<file path="config.mk">
export PLATFORM = asap7
export DESIGN_NAME = hazard_stall_controller_flat
export DESIGN_NICKNAME = d
export VERILOG_FILES = /design/src/rtl/hazard_stall_controller_pkg.sv /design/src/rtl/hazard_stall_controller_if.sv /design/src/rtl/hazard_stall_controller_sat_counter.sv /design/src/rtl/hazard_stall_controller.sv /design/src/flat_wrapper.sv
export SDC_FILE = /design/constraint.sdc
export NUM_CORES = 1
export LEC_CHECK = 0
export BUFFER_PORTS_ARGS = -buffer_cell BUFx2_ASAP7_75t_R
export CAP_MARGIN = 0
export CORE_MARGIN = 1.5
export CORE_UTILIZATION = 30
export CORNER = TC
export DETAILED_ROUTE_END_ITERATION = 8
export HOLD_SLACK_MARGIN = 2.0
export SKIP_CTS_REPAIR_TIMING = 1
export SYNTH_ARGS = -nofsm -noshare
export SYNTH_HDL_FRONTEND = slang
export SYNTH_SLANG_ARGS = --single-unit
</file>
<file path="constraint.sdc">
# times in ps, capacitances in fF
create_clock -name clk -period 940 [get_ports clk]
set_input_delay 188 -clock clk [delete_from_list [all_inputs] [get_ports clk]]
set_output_delay 188 -clock clk [all_outputs]
set_load 0.5 [all_outputs]
</file>
<file path="src/rtl/hazard_stall_controller_pkg.sv">
// Shared types and limits for the pipeline hazard/stall sequencer.
package hazard_pkg;

    typedef enum logic [1:0] {RUN, MD_BUSY, MEM_WAIT} hz_state_t;

    localparam int unsigned MULDIV_LAT_MIN = 2;
    localparam int unsigned MULDIV_LAT_MAX = 16;

endpackage

</file>
<file path="src/rtl/hazard_stall_controller_if.sv">
// Hazard inputs from the pipeline and per-stage enable/flush controls back to it.
interface hazard_stall_controller_if #(
    parameter int unsigned CNT_W = 32
);
    logic [4:0]       IFIDRS1;
    logic [4:0]       IFIDRS2;
    logic [4:0]       IDEXRD;
    logic             IDEXMemRead;
    logic             BranchTaken;
    logic             MulDivStart;
    logic             DMemReq;
    logic             DMemReady;
    logic             PCWrite;
    logic             IFIDWrite;
    logic             IFIDFlush;
    logic             IDEXWrite;
    logic             IDEXFlush;
    logic             EXMEMWrite;
    logic             EXMEMFlush;
    logic             MEMWBFlush;
    logic             MulDivBusy;
    logic [CNT_W-1:0] StallCycles;

    modport master (
        output IFIDRS1, IFIDRS2, IDEXRD, IDEXMemRead, BranchTaken,
               MulDivStart, DMemReq, DMemReady,
        input  PCWrite, IFIDWrite, IFIDFlush, IDEXWrite, IDEXFlush,
               EXMEMWrite, EXMEMFlush, MEMWBFlush, MulDivBusy, StallCycles
    );

    modport slave (
        input  IFIDRS1, IFIDRS2, IDEXRD, IDEXMemRead, BranchTaken,
               MulDivStart, DMemReq, DMemReady,
        output PCWrite, IFIDWrite, IFIDFlush, IDEXWrite, IDEXFlush,
               EXMEMWrite, EXMEMFlush, MEMWBFlush, MulDivBusy, StallCycles
    );

endinterface

</file>
<file path="src/rtl/hazard_stall_controller_sat_counter.sv">
// Saturating up-counter with synchronous active-low clear.
module sat_counter #(
    parameter int unsigned W = 32
) (
    input  logic         clk,
    input  logic         rst_n,
    input  logic         en,
    output logic [W-1:0] q
);

    always_ff @(posedge clk) begin
        if (!rst_n)
            q <= '0;
        else if (en && (q != '1))
            q <= q + 1'b1;
    end

endmodule

</file>
<file path="src/rtl/hazard_stall_controller.sv">
// Pipeline stall/flush sequencer: load-use, taken branch, multi-cycle MUL/DIV and data-memory wait.
module hazard_stall_controller
    import hazard_pkg::*;
#(
    parameter int unsigned MULDIV_LAT = 4,
    parameter int unsigned CNT_W      = 32
) (
    input  logic                     clk,
    input  logic                     rst_n,
    hazard_stall_controller_if.slave bus
);

    if (MULDIV_LAT < MULDIV_LAT_MIN || MULDIV_LAT > MULDIV_LAT_MAX) begin : g_bad_lat
        $error("MULDIV_LAT out of range");
    end

    hz_state_t  state, state_nx;
    logic [3:0] md_cnt, md_cnt_nx;
    logic       load_use;

    assign load_use = bus.IDEXMemRead && (bus.IDEXRD != 5'd0) &&
                      ((bus.IDEXRD == bus.IFIDRS1) || (bus.IDEXRD == bus.IFIDRS2));

    always_ff @(posedge clk) begin
        if (!rst_n) begin
            state  <= RUN;
            md_cnt <= '0;
        end else begin
            state  <= state_nx;
            md_cnt <= md_cnt_nx;
        end
    end

    always_comb begin
        state_nx        = state;
        md_cnt_nx       = md_cnt;
        bus.PCWrite     = 1'b1;
        bus.IFIDWrite   = 1'b1;
        bus.IFIDFlush   = 1'b0;
        bus.IDEXWrite   = 1'b1;
        bus.IDEXFlush   = 1'b0;
        bus.EXMEMWrite  = 1'b1;
        bus.EXMEMFlush  = 1'b0;
        bus.MEMWBFlush  = 1'b0;
        bus.MulDivBusy  = 1'b0;
        if (rst_n) begin
            unique case (state)
                RUN: begin
                    if (bus.DMemReq && !bus.DMemReady) begin
                        bus.PCWrite    = 1'b0;
                        bus.IFIDWrite  = 1'b0;
                        bus.IDEXWrite  = 1'b0;
                        bus.EXMEMWrite = 1'b0;
                        bus.MEMWBFlush = 1'b1;
                        state_nx       = MEM_WAIT;
                    end else if (bus.MulDivStart) begin
                        bus.PCWrite    = 1'b0;
                        bus.IFIDWrite  = 1'b0;
                        bus.IDEXWrite  = 1'b0;
                        bus.EXMEMFlush = 1'b1;
                        md_cnt_nx      = 4'(MULDIV_LAT - 2);
                        state_nx       = MD_BUSY;
                    end else if (bus.BranchTaken) begin
                        bus.IFIDFlush  = 1'b1;
                        bus.IDEXFlush  = 1'b1;
                    end else if (load_use) begin
                        bus.PCWrite    = 1'b0;
                        bus.IFIDWrite  = 1'b0;
                        bus.IDEXFlush  = 1'b1;
                    end
                end
                MD_BUSY: begin
                    // Busy only while the unit is still computing; the md_cnt==0 cycle
                    // is the writeback into EX/MEM and already runs with defaults.
                    if (md_cnt != 4'd0) begin
                        bus.PCWrite    = 1'b0;
                        bus.IFIDWrite  = 1'b0;
                        bus.IDEXWrite  = 1'b0;
                        bus.EXMEMFlush = 1'b1;
                        bus.MulDivBusy = 1'b1;
                        md_cnt_nx      = md_cnt - 4'd1;
                    end else begin
                        state_nx       = RUN;
                    end
                end
                MEM_WAIT: begin
                    if (!bus.DMemReady) begin
                        bus.PCWrite    = 1'b0;
                        bus.IFIDWrite  = 1'b0;
                        bus.IDEXWrite  = 1'b0;
                        bus.EXMEMWrite = 1'b0;
                        bus.MEMWBFlush = 1'b1;
                    end else begin
                        state_nx       = RUN;
                    end
                end
                default: state_nx = RUN;
            endcase
        end
    end

    sat_counter #(.W(CNT_W)) u_stall_cnt (
        .clk   (clk),
        .rst_n (rst_n),
        .en    (!bus.PCWrite),
        .q     (bus.StallCycles)
    );

    a_no_dmem_in_md: assert property (@(posedge clk) disable iff (!rst_n)
        (state == MD_BUSY) |-> !bus.DMemReq);

    a_no_branch_with_md: assert property (@(posedge clk) disable iff (!rst_n)
        !(bus.BranchTaken && bus.MulDivStart));

endmodule
</file>
<file path="src/flat_wrapper.sv">
// flat-port wrapper written by rule: the top's interface ports become plain ports
module hazard_stall_controller_flat import hazard_pkg::*;
#(
    parameter int unsigned MULDIV_LAT = 4,
    parameter int unsigned CNT_W      = 32
)
  (clk, rst_n, bus_IFIDRS1, bus_IFIDRS2, bus_IDEXRD, bus_IDEXMemRead, bus_BranchTaken, bus_MulDivStart, bus_DMemReq, bus_DMemReady, bus_PCWrite, bus_IFIDWrite, bus_IFIDFlush, bus_IDEXWrite, bus_IDEXFlush, bus_EXMEMWrite, bus_EXMEMFlush, bus_MEMWBFlush, bus_MulDivBusy, bus_StallCycles);
  hazard_stall_controller_if #(.CNT_W(CNT_W)) bus_i ();
  input  logic clk;
  input  logic rst_n;
  input wire logic [$bits(bus_i.IFIDRS1)-1:0] bus_IFIDRS1;
  input wire logic [$bits(bus_i.IFIDRS2)-1:0] bus_IFIDRS2;
  input wire logic [$bits(bus_i.IDEXRD)-1:0] bus_IDEXRD;
  input wire logic [$bits(bus_i.IDEXMemRead)-1:0] bus_IDEXMemRead;
  input wire logic [$bits(bus_i.BranchTaken)-1:0] bus_BranchTaken;
  input wire logic [$bits(bus_i.MulDivStart)-1:0] bus_MulDivStart;
  input wire logic [$bits(bus_i.DMemReq)-1:0] bus_DMemReq;
  input wire logic [$bits(bus_i.DMemReady)-1:0] bus_DMemReady;
  output wire logic [$bits(bus_i.PCWrite)-1:0] bus_PCWrite;
  output wire logic [$bits(bus_i.IFIDWrite)-1:0] bus_IFIDWrite;
  output wire logic [$bits(bus_i.IFIDFlush)-1:0] bus_IFIDFlush;
  output wire logic [$bits(bus_i.IDEXWrite)-1:0] bus_IDEXWrite;
  output wire logic [$bits(bus_i.IDEXFlush)-1:0] bus_IDEXFlush;
  output wire logic [$bits(bus_i.EXMEMWrite)-1:0] bus_EXMEMWrite;
  output wire logic [$bits(bus_i.EXMEMFlush)-1:0] bus_EXMEMFlush;
  output wire logic [$bits(bus_i.MEMWBFlush)-1:0] bus_MEMWBFlush;
  output wire logic [$bits(bus_i.MulDivBusy)-1:0] bus_MulDivBusy;
  output wire logic [$bits(bus_i.StallCycles)-1:0] bus_StallCycles;
  assign bus_i.IFIDRS1 = bus_IFIDRS1;
  assign bus_i.IFIDRS2 = bus_IFIDRS2;
  assign bus_i.IDEXRD = bus_IDEXRD;
  assign bus_i.IDEXMemRead = bus_IDEXMemRead;
  assign bus_i.BranchTaken = bus_BranchTaken;
  assign bus_i.MulDivStart = bus_MulDivStart;
  assign bus_i.DMemReq = bus_DMemReq;
  assign bus_i.DMemReady = bus_DMemReady;
  assign bus_PCWrite = bus_i.PCWrite;
  assign bus_IFIDWrite = bus_i.IFIDWrite;
  assign bus_IFIDFlush = bus_i.IFIDFlush;
  assign bus_IDEXWrite = bus_i.IDEXWrite;
  assign bus_IDEXFlush = bus_i.IDEXFlush;
  assign bus_EXMEMWrite = bus_i.EXMEMWrite;
  assign bus_EXMEMFlush = bus_i.EXMEMFlush;
  assign bus_MEMWBFlush = bus_i.MEMWBFlush;
  assign bus_MulDivBusy = bus_i.MulDivBusy;
  assign bus_StallCycles = bus_i.StallCycles;
  hazard_stall_controller #(.MULDIV_LAT(MULDIV_LAT), .CNT_W(CNT_W)) u_core (.clk(clk), .rst_n(rst_n), .bus(bus_i));
endmodule
</file>
==> implementation parameters, run 1 <==
Parameter                              Value

Setup path
  Most common cell on crit path    BUFx2_ASAP7_75t_R
  Kind of start point of the critical path    primary input
  Worst Setup End Kind    primary output
  Cell with the largest stage delay on the worst path    INVx2_ASAP7_75t_R
  Longest individual stage delay on the worst path    67 ps
  Slack of the worst reg-to-reg path    524 ps
  Peak fanout along the critical path    38
  WS Path Type    primary input to primary output
  Required time of the critical path    752 ps
  Logic depth of the worst register-to-register path    8
  Arr. time, crit path    494 ps
  Endpoint of the worst register-to-register path    u_core.u_stall_cnt.q[14]$_SDFFE_PN0P_
  Worst reg2reg path startpoint    u_core.state[1]$_SDFFE_PN0P_
  Cell-by-cell listing of the critical path    BUFx2 -> AND5x1 -> AO21x1 -> BUFx3 -> INVx2 -> BUFx2

Floorplanning
  Starting density of the core    30.5%
  Placeable core area    112 um2
  Die span in x    13.7 um
  Number of top-level design ports    63
  Number of standard-cell rows in the floorplan    39
  Die area    187 um2
  Die span in y    13.7 um

Clocking
  TritonCTS clock tree    done
  # H-tree levels    2
  Clock transition at the registers of the reported paths    24 ps
  Maximum count of clock buffers along a single path    2
  Number of clock sinks seen by CTS    38
  Clock tree root buffer cell    BUFx4_ASAP7_75t_R
  Clock buffer count from CTS    5
  Worst-skew pair later-pin latency    56 ps

Min path
  Class of the tightest hold or removal check    register to register
  Beginning of the worst hold path    u_core.u_stall_cnt.q[31]$_SDFFE_PN0P_
  Hold path endpoint    u_core.u_stall_cnt.q[31]$_SDFFE_PN0P_
  Number of instances on the worst hold path    1

Yosys
  Area fraction in compound gates after synthesis    21.0%
  Synthesized net count    308
  Post-synthesis sequential area ratio    32.4%
  Total number of yosys warnings    1
  Main combinational cell family by area after synthesis    simple AND/OR/NAND/NOR gates
  Post-synthesis share of cell area spent on full adders, half adders and majority gates    0%
  XOR/XNOR share of the synthesized area    4.69%
  Synth cell types    33
  Synthesized flop and latch total    38
  Most frequently used flop master after synthesis    DFFHQNx1_ASAP7_75t_R
  Area of the mapped netlist    34.2 um2
  Fraction of registers with async set/reset    0%
  Number of cells produced by synthesis    286
  Share of synthesized cell area in and, or, nand and nor gates    32.0%
  Avg Synthesized Cell Area    0.120 um2

Global route
  First-pass GRT wire length    1.21 mm
  Total track usage    4.97%
  Maximum number of pins on one net before global-route repair    39
  Via count of the first global-routing pass    2571
  Total congestion overflow    0

Outcome
  Outcome    finished, final reports clean

Pwr
  Relative contribution of the clock network to total power    30.8%
  Power density of the placed cells    2280 nW/um2
  Logic pwr share    16.0%
  Static leakage power    36.4 nW
  Switching Power    0.0252 mW
  Fraction of power consumed by sequential logic    53.3%
  VDD IR max    0.000686 V
  Cell-internal power    0.0673 mW
  Switching Fraction    27.2%

Timing
  Unrepaired setup endpoints after global routing    false
  Final hold violation count    0
  Worst-margin pin slew    137 ps
  Final setup violation count    0
  Max Clock Freq    1470 MHz
  Worst relative slew slack    57.1%
  Final count of pins violating max slew    0
  Shortest period the worst path allows    682 ps
  Worst clock skew    3.57 ps
  Final worst-path cycle share    72.6%
  Setup Total Neg Slack    0 ps

Layout
  Number of filler instances in the final layout    577
  Final net count    364
  Share of cells above drive strength 1    37.7%
  Area added between synthesis and finish    18.7%
  Fin area    40.6 um2
  Post-route insts no fill    420
  N_diodes    0
  Area taken by multi-input logic gates    19.7 um2
  Final Util    36.2%
  Area occupied by registers    11.1 um2

Placed design
  Routability congestion estimate from global placement    0.531
  Total half-perimeter wirelength after legalization and detailed placement    571 um
  Placed instance count    413
  Total of buffers placed on input and output ports    62
  Post-placement cell area    39.9 um2

Job
  Max-capacitance violation count    0

Route
  Violation count after the first detailed-route iteration    41
  Routed length per placed instance    1.81 um
  Via density per instance    6.43
  Routed vias    2700
  Number of detailed-route iterations in the first pass    2
  Count of antenna-violating nets left after detailed routing    0
  Post-route DRC    0
  Sum of routed wire length over all layers    762 um
-- registers in the layout (all words and copies together), names as in the netlist --
name and flops:
u_core.u_stall_cnt.q 32, u_core.md_cnt 4, u_core.state 2
-- worst max-delay path, delay by kind of cell --
family | cells | cell delay, ps
buf+inv | 4 | 212
simple gates | 1 | 57
compound gates | 1 | 20
-- logic make-up (layout without fill, tap and decap cells) --
family	count (synthesis)	in the layout
AND/OR/NAND/NOR	111	111
XOR/XNOR	10	10
buffers and inverters	64	120
AO/OA/AOI/OAI	63	63
flip-flops	38	38
-- routing by layer --
layer / global-route usage, % / wire length (um)
M4: 3.39 / 101
M6: 0 / 0
M7: 0 / 0
M2: 10.8 / 309
M5: 0.975 / 10
M3: 9.30 / 340
-- cell type report --
class / instances / share of cell area [%]
clock buffer: 6 / 1.54
clock inverter: 1 / 0.180
inverter: 50 / 5.42
multi-input combinational: 184 / 48.6
sequential: 38 / 27.3
tap: 78 / 5.60
timing repair buffer: 63 / 11.3
-- cell usage after synthesis (3+ instances only) --
master | n | share of area [%]
INVx1_ASAP7_75t_R | 49 | 6.3
OAI21x1_ASAP7_75t_R | 7 | 2.4
BUFx2_ASAP7_75t_R | 11 | 2.3
XOR2x2_ASAP7_75t_R | 10 | 4.7
AOI211x1_ASAP7_75t_R | 5 | 2.6
DFFHQNx1_ASAP7_75t_R | 38 | 32
OR4x1_ASAP7_75t_R | 16 | 4.8
AND4x1_ASAP7_75t_R | 6 | 1.8
OR3x1_ASAP7_75t_R | 15 | 3.8
AND5x1_ASAP7_75t_R | 9 | 3.1
AND3x2_ASAP7_75t_R | 3 | 0.90
OA21x2_ASAP7_75t_R | 12 | 3.6
AND3x1_ASAP7_75t_R | 13 | 3.3
AOI21x1_ASAP7_75t_R | 7 | 2.4
OA211x2_ASAP7_75t_R | 11 | 3.8
OR5x1_ASAP7_75t_R | 8 | 2.7
AND2x2_ASAP7_75t_R | 10 | 2.6
NOR2x1_ASAP7_75t_R | 8 | 2.0
AO21x2_ASAP7_75t_R | 3 | 0.90
AO21x1_ASAP7_75t_R | 16 | 4.1
NAND2x1_ASAP7_75t_R | 13 | 3.3
-- worst max path at each step --
stage / startpoint / end / slack [ps] / depth (start not counted)
finish: rst_n / bus_PCWrite / 258 / 6
global route: rst_n / bus_PCWrite / 246 / 6
CTS: rst_n / bus_PCWrite / 264 / 6
detailed placement: rst_n / bus_PCWrite / 265 / 6
global placement: rst_n / bus_PCWrite / 266 / 6
floorplan: bus_IFIDRS1[4] / bus_PCWrite / 372 / 7
-- stage by stage --
| stage | worst slack, ps | hold slack, ps | power [mW] |
|---|---|---|---|
| 2_1_floorplan | 372 | 54.7 | 0.0627 |
| 3_3_place_gp | 266 | 57.5 | 0.0660 |
| 3_5_place_dp | 265 | 56.7 | 0.0661 |
| 4_1_cts | 264 | 56.7 | 0.0930 |
| 5_1_grt | 246 | 59.2 | 0.0949 |
| 6_report | 258 | 56.5 | 0.0925 |
-- cell usage in the layout (no fill, tap or decap), drive strengths merged, types with 9 or more instances in the layout --
cell    count
BUF        69
INV        51
DFFHQN     38
AO21       19
OR4        17
OR3        16
AND3       16
NAND2      13
OA21       12
OA211      11
AND2       11
XOR2       10
AND5        9
-- power by group through the flow --
stage               Clock, mW  Combinational [mW]  Sequential [mW]
detailed placement          0              0.0148           0.0513
CTS                    0.0289              0.0149           0.0493
global route           0.0300              0.0156           0.0493
finish                 0.0285              0.0148           0.0493
global placement            0              0.0147           0.0513
floorplan                   0              0.0115           0.0512
(Power assumes the default switching activity.)
==> inputs of run 2 (changes only) <==
==> constraint.sdc (replaced) <==
# times in ps, capacitances in fF
create_clock -name clk -period 610 [get_ports clk]
set_input_delay 122 -clock clk [delete_from_list [all_inputs] [get_ports clk]]
set_output_delay 122 -clock clk [all_outputs]
set_load 0.5 [all_outputs]
==> implementation parameters, run 2 (synthesis gave the netlist of run 1 again) <==
Parameter                              Value

Pwr
  VDD IR max    0.00159 V (+130%)
  Power density of the placed cells    4020 nW/um2 (+77%)
  Static leakage power    37.5 nW (+2.9%)

Global route
  Top Usage Layer GRT    M2
  M2 layer usage reported by global route    11.0% (+0.18 points)
  First-pass GRT wire length    1.22 mm (+0.91%)
  Routing usage on M4    3.23% (-0.15 points)
  Via count of the first global-routing pass    2640 (+2.7%)
  Maximum number of pins on one net before global-route repair    39 (unchanged)
  Total congestion overflow    0 (unchanged)
  Total track usage    5.03% (+0.056 points)
  M3 track demand over resource    9.72% (+0.41 points)

Timing
  Final setup violation count    0 (unchanged)
  Worst Slack Setup Final    182 ps (-76.1 ps)
  Worst relative slew slack    58.3% (+1.2 points)
  Final worst-path cycle share    70.2%
  Setup Total Neg Slack    0 ps (unchanged)
  Post-route worst hold slack    56.8 ps (+0.253 ps)
  Final count of pins violating max slew    0 (unchanged)
  Worst-margin pin slew    133 ps (-3.73 ps)
  Shortest period the worst path allows    428 ps
  Final hold violation count    0 (unchanged)
  Max Clock Freq    2340 MHz
  Worst clock skew    4.05 ps (+0.480 ps)
  Unrepaired setup endpoints after global routing    false

Setup path
  Capture point of the critical path    bus_PCWrite
  Slack of the worst reg-to-reg path    239 ps (-284 ps)
  WS Path Type    primary input to primary output
  Worst Setup End Kind    primary output
  Logic depth of the worst register-to-register path    6 (-2)
  Arr. time, crit path    306 ps (-188 ps)
  Required time of the critical path    488 ps (-264 ps)
  Endpoint of the worst register-to-register path    u_core.u_stall_cnt.q[26]$_SDFFE_PN0P_
  Kind of start point of the critical path    primary input
  Worst reg2reg path startpoint    u_core.u_stall_cnt.q[2]$_SDFFE_PN0P_
  Peak fanout along the critical path    38 (unchanged)
  Startpoint of the worst setup timing path    rst_n

Placed design
  Total of buffers placed on input and output ports    62 (unchanged)
  Total half-perimeter wirelength after legalization and detailed placement    587 um (+2.9%)
  Routability congestion estimate from global placement    0.518 (-2.4%)
  Pre-CTS setup slack    179 ps (-85.5 ps)
  Placed instance count    414 (+0.24%)
  Post-placement cell area    40.0 um2 (+0.22%)

Clocking
  Number of clock sinks seen by CTS    38 (unchanged)
  # H-tree levels    2 (unchanged)
  Clock buffer count from CTS    5 (unchanged)
  Clock tree root buffer cell    BUFx4_ASAP7_75t_R
  TritonCTS clock tree    done
  Maximum count of clock buffers along a single path    2 (unchanged)
  Clock transition at the registers of the reported paths    25 ps (about the same)
  Worst-skew pair later-pin latency    57 ps (about the same)

Floorplanning
  Die span in x    13.7 um (unchanged)
  Die span in y    13.7 um (unchanged)
  Die area    187 um2 (unchanged)
  Starting density of the core    30.5% (unchanged)
  Number of top-level design ports    63 (unchanged)
  Number of standard-cell rows in the floorplan    39 (unchanged)
  Placeable core area    112 um2 (unchanged)

Layout
  Commonest non-fill, non-tap cell in the layout    BUFx2_ASAP7_75t_R
  Final net count    365 (+0.27%)
  Post-route insts no fill    422 (+0.48%)
  Area taken by multi-input logic gates    19.7 um2 (unchanged)
  Top Registers    u_core.u_stall_cnt.q: 32 flops, u_core.md_cnt: 4 flops, u_core.state: 2 flops
  Fin area    41.3 um2 (+1.6%)
  Share of cells above drive strength 1    38.1% (+0.36 points)
  Area occupied by registers    11.1 um2 (unchanged)
  Most frequent cells in the layout    BUFx2_ASAP7_75t_R (62), INVx1_ASAP7_75t_R (49), DFFHQNx1_ASAP7_75t_R (38)
  Register with the most flip-flops    u_core.u_stall_cnt.q
  Max FFs per register    32 (unchanged)
  N_diodes    0 (unchanged)
  Area added between synthesis and finish    20.6%
  Number of filler instances in the final layout    575 (-0.35%)

Route
  Via density per instance    6.48 (+0.85%)
  Violation count after the first detailed-route iteration    37 (-9.8%)
  Sum of routed wire length over all layers    769 um (+0.92%)
  Post-route DRC    0 (unchanged)
  Number of detailed-route iterations in the first pass    2 (unchanged)
  Count of antenna-violating nets left after detailed routing    0 (unchanged)
  Routed length per placed instance    1.82 um (+0.44%)
  Routed vias    2736 (+1.3%)

Min path
  Class of the tightest hold or removal check    register to register

Job
  Max-capacitance violation count    0 (unchanged)

Outcome
  Outcome    finished, final reports clean
## run 2: changes by cell type in the layout (fill, tap and decap cells not counted)
cell                delta
BUFx10_ASAP7_75t_R     +1
INVx3_ASAP7_75t_R      -1
BUFx24_ASAP7_75t_R     +1
BUFx3_ASAP7_75t_R      +1
## run 2: metrics by stage
stage,util (%),power [mW]
after detailed placement,35.7,0.102
after floorplan,-,0.0966
final,36.8,0.166
after CTS,36.8,0.167
after global routing,36.8,0.170
after global placement,35.7,0.102
## run 2: layout make-up
class,instances,share of cell area (%)
multi-input combinational,184,47.8
timing repair buffer,64,11.4
inverter,50,5.34
tap,78,5.51
clock buffer,8,3.07
sequential,38,26.9
## run 2: routing by layer
| layer | share of wire, % | wire length, um |
|---|---|---|
| M3 | 45 | 349 |
| M6 | 0 | 0 |
| M7 | 0 | 0 |
| M2 | 40 | 308 |
| M5 | 1.3 | 10 |
| M4 | 13 | 100 |
## run 2: how the worst min path moves through the flow
stage / startpoint / to / slack (ps) / cells past startpoint
6_report: u_core.u_stall_cnt.q[31]$_SDFFE_PN0P_ / u_core.u_stall_cnt.q[31]$_SDFFE_PN0P_ / 57 / 1
5_1_grt: u_core.u_stall_cnt.q[31]$_SDFFE_PN0P_ / u_core.u_stall_cnt.q[31]$_SDFFE_PN0P_ / 58 / 1
4_1_cts: u_core.u_stall_cnt.q[31]$_SDFFE_PN0P_ / u_core.u_stall_cnt.q[31]$_SDFFE_PN0P_ / 57 / 1
3_5_place_dp: u_core.u_stall_cnt.q[31]$_SDFFE_PN0P_ / u_core.u_stall_cnt.q[31]$_SDFFE_PN0P_ / 57 / 1
3_3_place_gp: u_core.u_stall_cnt.q[31]$_SDFFE_PN0P_ / u_core.u_stall_cnt.q[31]$_SDFFE_PN0P_ / 57 / 1
2_1_floorplan: u_core.u_stall_cnt.q[31]$_SDFFE_PN0P_ / u_core.u_stall_cnt.q[31]$_SDFFE_PN0P_ / 55 / 1
## run 2: power breakdown
part           leakage, nW  total [mW]  switching, mW  internal (mW)
clock network         1.76      0.0668         0.0259         0.0409
registers             8.34      0.0759        0.00122         0.0747
logic                 27.4      0.0232         0.0124         0.0107
## run 2: worst max-delay path: stages
cell,delay [ps]
BUFx2_ASAP7_75t_R,60
AND5x1_ASAP7_75t_R,57
AO21x1_ASAP7_75t_R,26
INVx2_ASAP7_75t_R,13
BUFx2_ASAP7_75t_R,21
==> inputs of run 3 (changes only) <==
==> constraint.sdc (replaced) <==
# times in ps, capacitances in fF
create_clock -name clk -period 340 [get_ports clk]
set_input_delay 68 -clock clk [delete_from_list [all_inputs] [get_ports clk]]
set_output_delay 68 -clock clk [all_outputs]
set_load 0.5 [all_outputs]
==> implementation parameters, run 3 (synthesis gave the netlist of run 1 again) <==
Parameter                              Value

Placed design
  Placed instance count    440 (+6.3%)
  Total half-perimeter wirelength after legalization and detailed placement    652 um (+11%)
  Pre-CTS setup slack    2.70 ps (-176 ps)
  Routability congestion estimate from global placement    0.532 (+2.6%)
  Total of buffers placed on input and output ports    62 (unchanged)

Layout
  Max FFs per register    32 (unchanged)
  Post-route insts no fill    457 (+8.3%)
  N_diodes    0 (unchanged)
  Share of cells above drive strength 1    43.8% (+5.7 points)
  Top Registers    u_core.u_stall_cnt.q: 32 flops, u_core.md_cnt: 4 flops, u_core.state: 2 flops
  Area taken by multi-input logic gates    19.8 um2 (about the same)
  Commonest non-fill, non-tap cell in the layout    BUFx2_ASAP7_75t_R
  Area added between synthesis and finish    28.4%
  Final net count    401 (+9.9%)
  Area occupied by registers    11.1 um2 (unchanged)
  Number of filler instances in the final layout    594 (+3.3%)
  Most frequent cells in the layout    BUFx2_ASAP7_75t_R (60), INVx1_ASAP7_75t_R (50), BUFx3_ASAP7_75t_R (38), DFFHQNx1_ASAP7_75t_R (38), OR4x1_ASAP7_75t_R (16)
  Register with the most flip-flops    u_core.u_stall_cnt.q

Timing
  Final setup violation count    2 (+2)
  Unrepaired setup endpoints after global routing    true
  Worst clock skew    4.73 ps (+0.679 ps)
  Worst relative slew slack    79.1% (+21 points)
  Post-route worst hold slack    38.6 ps (-18.1 ps)
  Final worst-path cycle share    101%
  Final hold violation count    0 (unchanged)
  Worst Slack Setup Final    -2.28 ps (-184 ps)
  Max Clock Freq    2920 MHz
  Worst-margin pin slew    66.9 ps (-66.5 ps)
  Final count of pins violating max slew    0 (unchanged)
  Shortest period the worst path allows    342 ps
  Setup Total Neg Slack    -4.33 ps (-4.33 ps)

Global route
  Routing usage on M4    3.45% (+0.22 points)
  Via count of the first global-routing pass    2805 (+6.3%)
  Maximum number of pins on one net before global-route repair    30 (-23%)
  M3 track demand over resource    10.2% (+0.53 points)
  Top Usage Layer GRT    M2
  M2 layer usage reported by global route    12.0% (+1.1 points)
  Total track usage    5.43% (+0.41 points)
  Total congestion overflow    0 (unchanged)
  First-pass GRT wire length    1.32 mm (+7.6%)

Clocking
  Number of clock sinks seen by CTS    38 (unchanged)
  Maximum count of clock buffers along a single path    2 (unchanged)
  Clock transition at the registers of the reported paths    25 ps (about the same)
  Worst-skew pair later-pin latency    57 ps (about the same)
  TritonCTS clock tree    done
  Clock buffer count from CTS    5 (unchanged)
  Clock tree root buffer cell    BUFx4_ASAP7_75t_R
  # H-tree levels    2 (unchanged)

Setup path
  Worst Setup End Kind    primary output
  Cell-by-cell listing of the critical path    AND4x1 -> NAND3x1 -> AND5x1 -> AO21x2 -> INVx3 -> BUFx3
  WS Path Type    register to primary output
  Required time of the critical path    272 ps (-216 ps)
  Peak fanout along the critical path    6 (-84%)
  Arr. time, crit path    274 ps (-32 ps)
  Cell with the largest stage delay on the worst path    DFFHQNx1_ASAP7_75t_R
  Kind of start point of the critical path    register
  Longest individual stage delay on the worst path    64 ps (+4 ps)

Route
  Routed vias    2911 (+6.4%)
  Sum of routed wire length over all layers    834 um (+8.5%)
  Violation count after the first detailed-route iteration    44 (+19%)
  Via density per instance    6.37 (-1.8%)
  Post-route DRC    0 (unchanged)
  Count of antenna-violating nets left after detailed routing    0 (unchanged)
  Routed length per placed instance    1.82 um (+0.15%)
  Number of detailed-route iterations in the first pass    4 (+2)

Floorplanning
  Placeable core area    112 um2 (unchanged)
  Number of standard-cell rows in the floorplan    39 (unchanged)
  Die span in y    13.7 um (unchanged)
  Number of top-level design ports    63 (unchanged)
  Starting density of the core    30.5% (unchanged)
  Die span in x    13.7 um (unchanged)
  Die area    187 um2 (unchanged)

Outcome
  Violated checks    negative setup slack
  Outcome    finished with violations

Pwr
  VDD IR max    0.00252 V (+59%)
  Total power draw    0.266 mW (+60%)
  Power density of the placed cells    6060 nW/um2 (+51%)
  Static leakage power    42.8 nW (+14%)

Job
  Max-capacitance violation count    0 (unchanged)

Min path
  Class of the tightest hold or removal check    primary input to register
[run 3: area by class of cell]
type / count / share of cell area, %
multi-input combinational: 184 / 45.0
timing repair buffer: 99 / 17.9
clock buffer: 6 / 1.43
inverter: 50 / 5.05
sequential: 38 / 25.2
tap: 78 / 5.18
timing repair inverter: 1 / 0.0996
clock inverter: 1 / 0.166
[run 3: per-stage QoR]
step | cell area [um2] | utilization (%)
2_1_floorplan | 34.2 | -
3_3_place_gp | 42.3 | 37.8
3_5_place_dp | 42.3 | 37.8
4_1_cts | 43.0 | 38.4
5_1_grt | 43.9 | 39.2
6_report | 43.9 | 39.2
[run 3: layer usage]
layer	vias up	wire [um]
M5	0	17
M6	0	0
M1	1195	-
M7	-	0
M2	1536	333
M4	24	109
M3	156	372
[run 3: critical path: cells and delay by family, from the launching register on]
kind                   cells  cell delay [ps]
DFF                        1               64
buffers and inverters      2               36
AOI/OAI and AO/OA          1               28
and+or+nand+nor            3               87
[run 3: final timing paths]
kind,from,endpoint,slack (ps),cells past startpoint
setup reg to reg,u_core.u_stall_cnt.q[0]$_SDFFE_PN0P_,u_core.u_stall_cnt.q[2]$_SDFFE_PN0P_,17,7
hold / removal,bus_DMemReq,u_core.state[1]$_SDFFE_PN0P_,39,2
hold reg to reg,u_core.u_stall_cnt.q[31]$_SDFFE_PN0P_,u_core.u_stall_cnt.q[31]$_SDFFE_PN0P_,57,1
setup / recovery,u_core.md_cnt[1]$_SDFFE_PN0P_,bus_IFIDWrite,-2,6
[run 3: power by group]
part / switching [mW] / internal, mW / total, mW
registers: 0.00188 / 0.134 / 0.136
logic: 0.0250 / 0.0261 / 0.0511
clock network: 0.0457 / 0.0333 / 0.0790
total: 0.0726 / 0.193 / 0.266
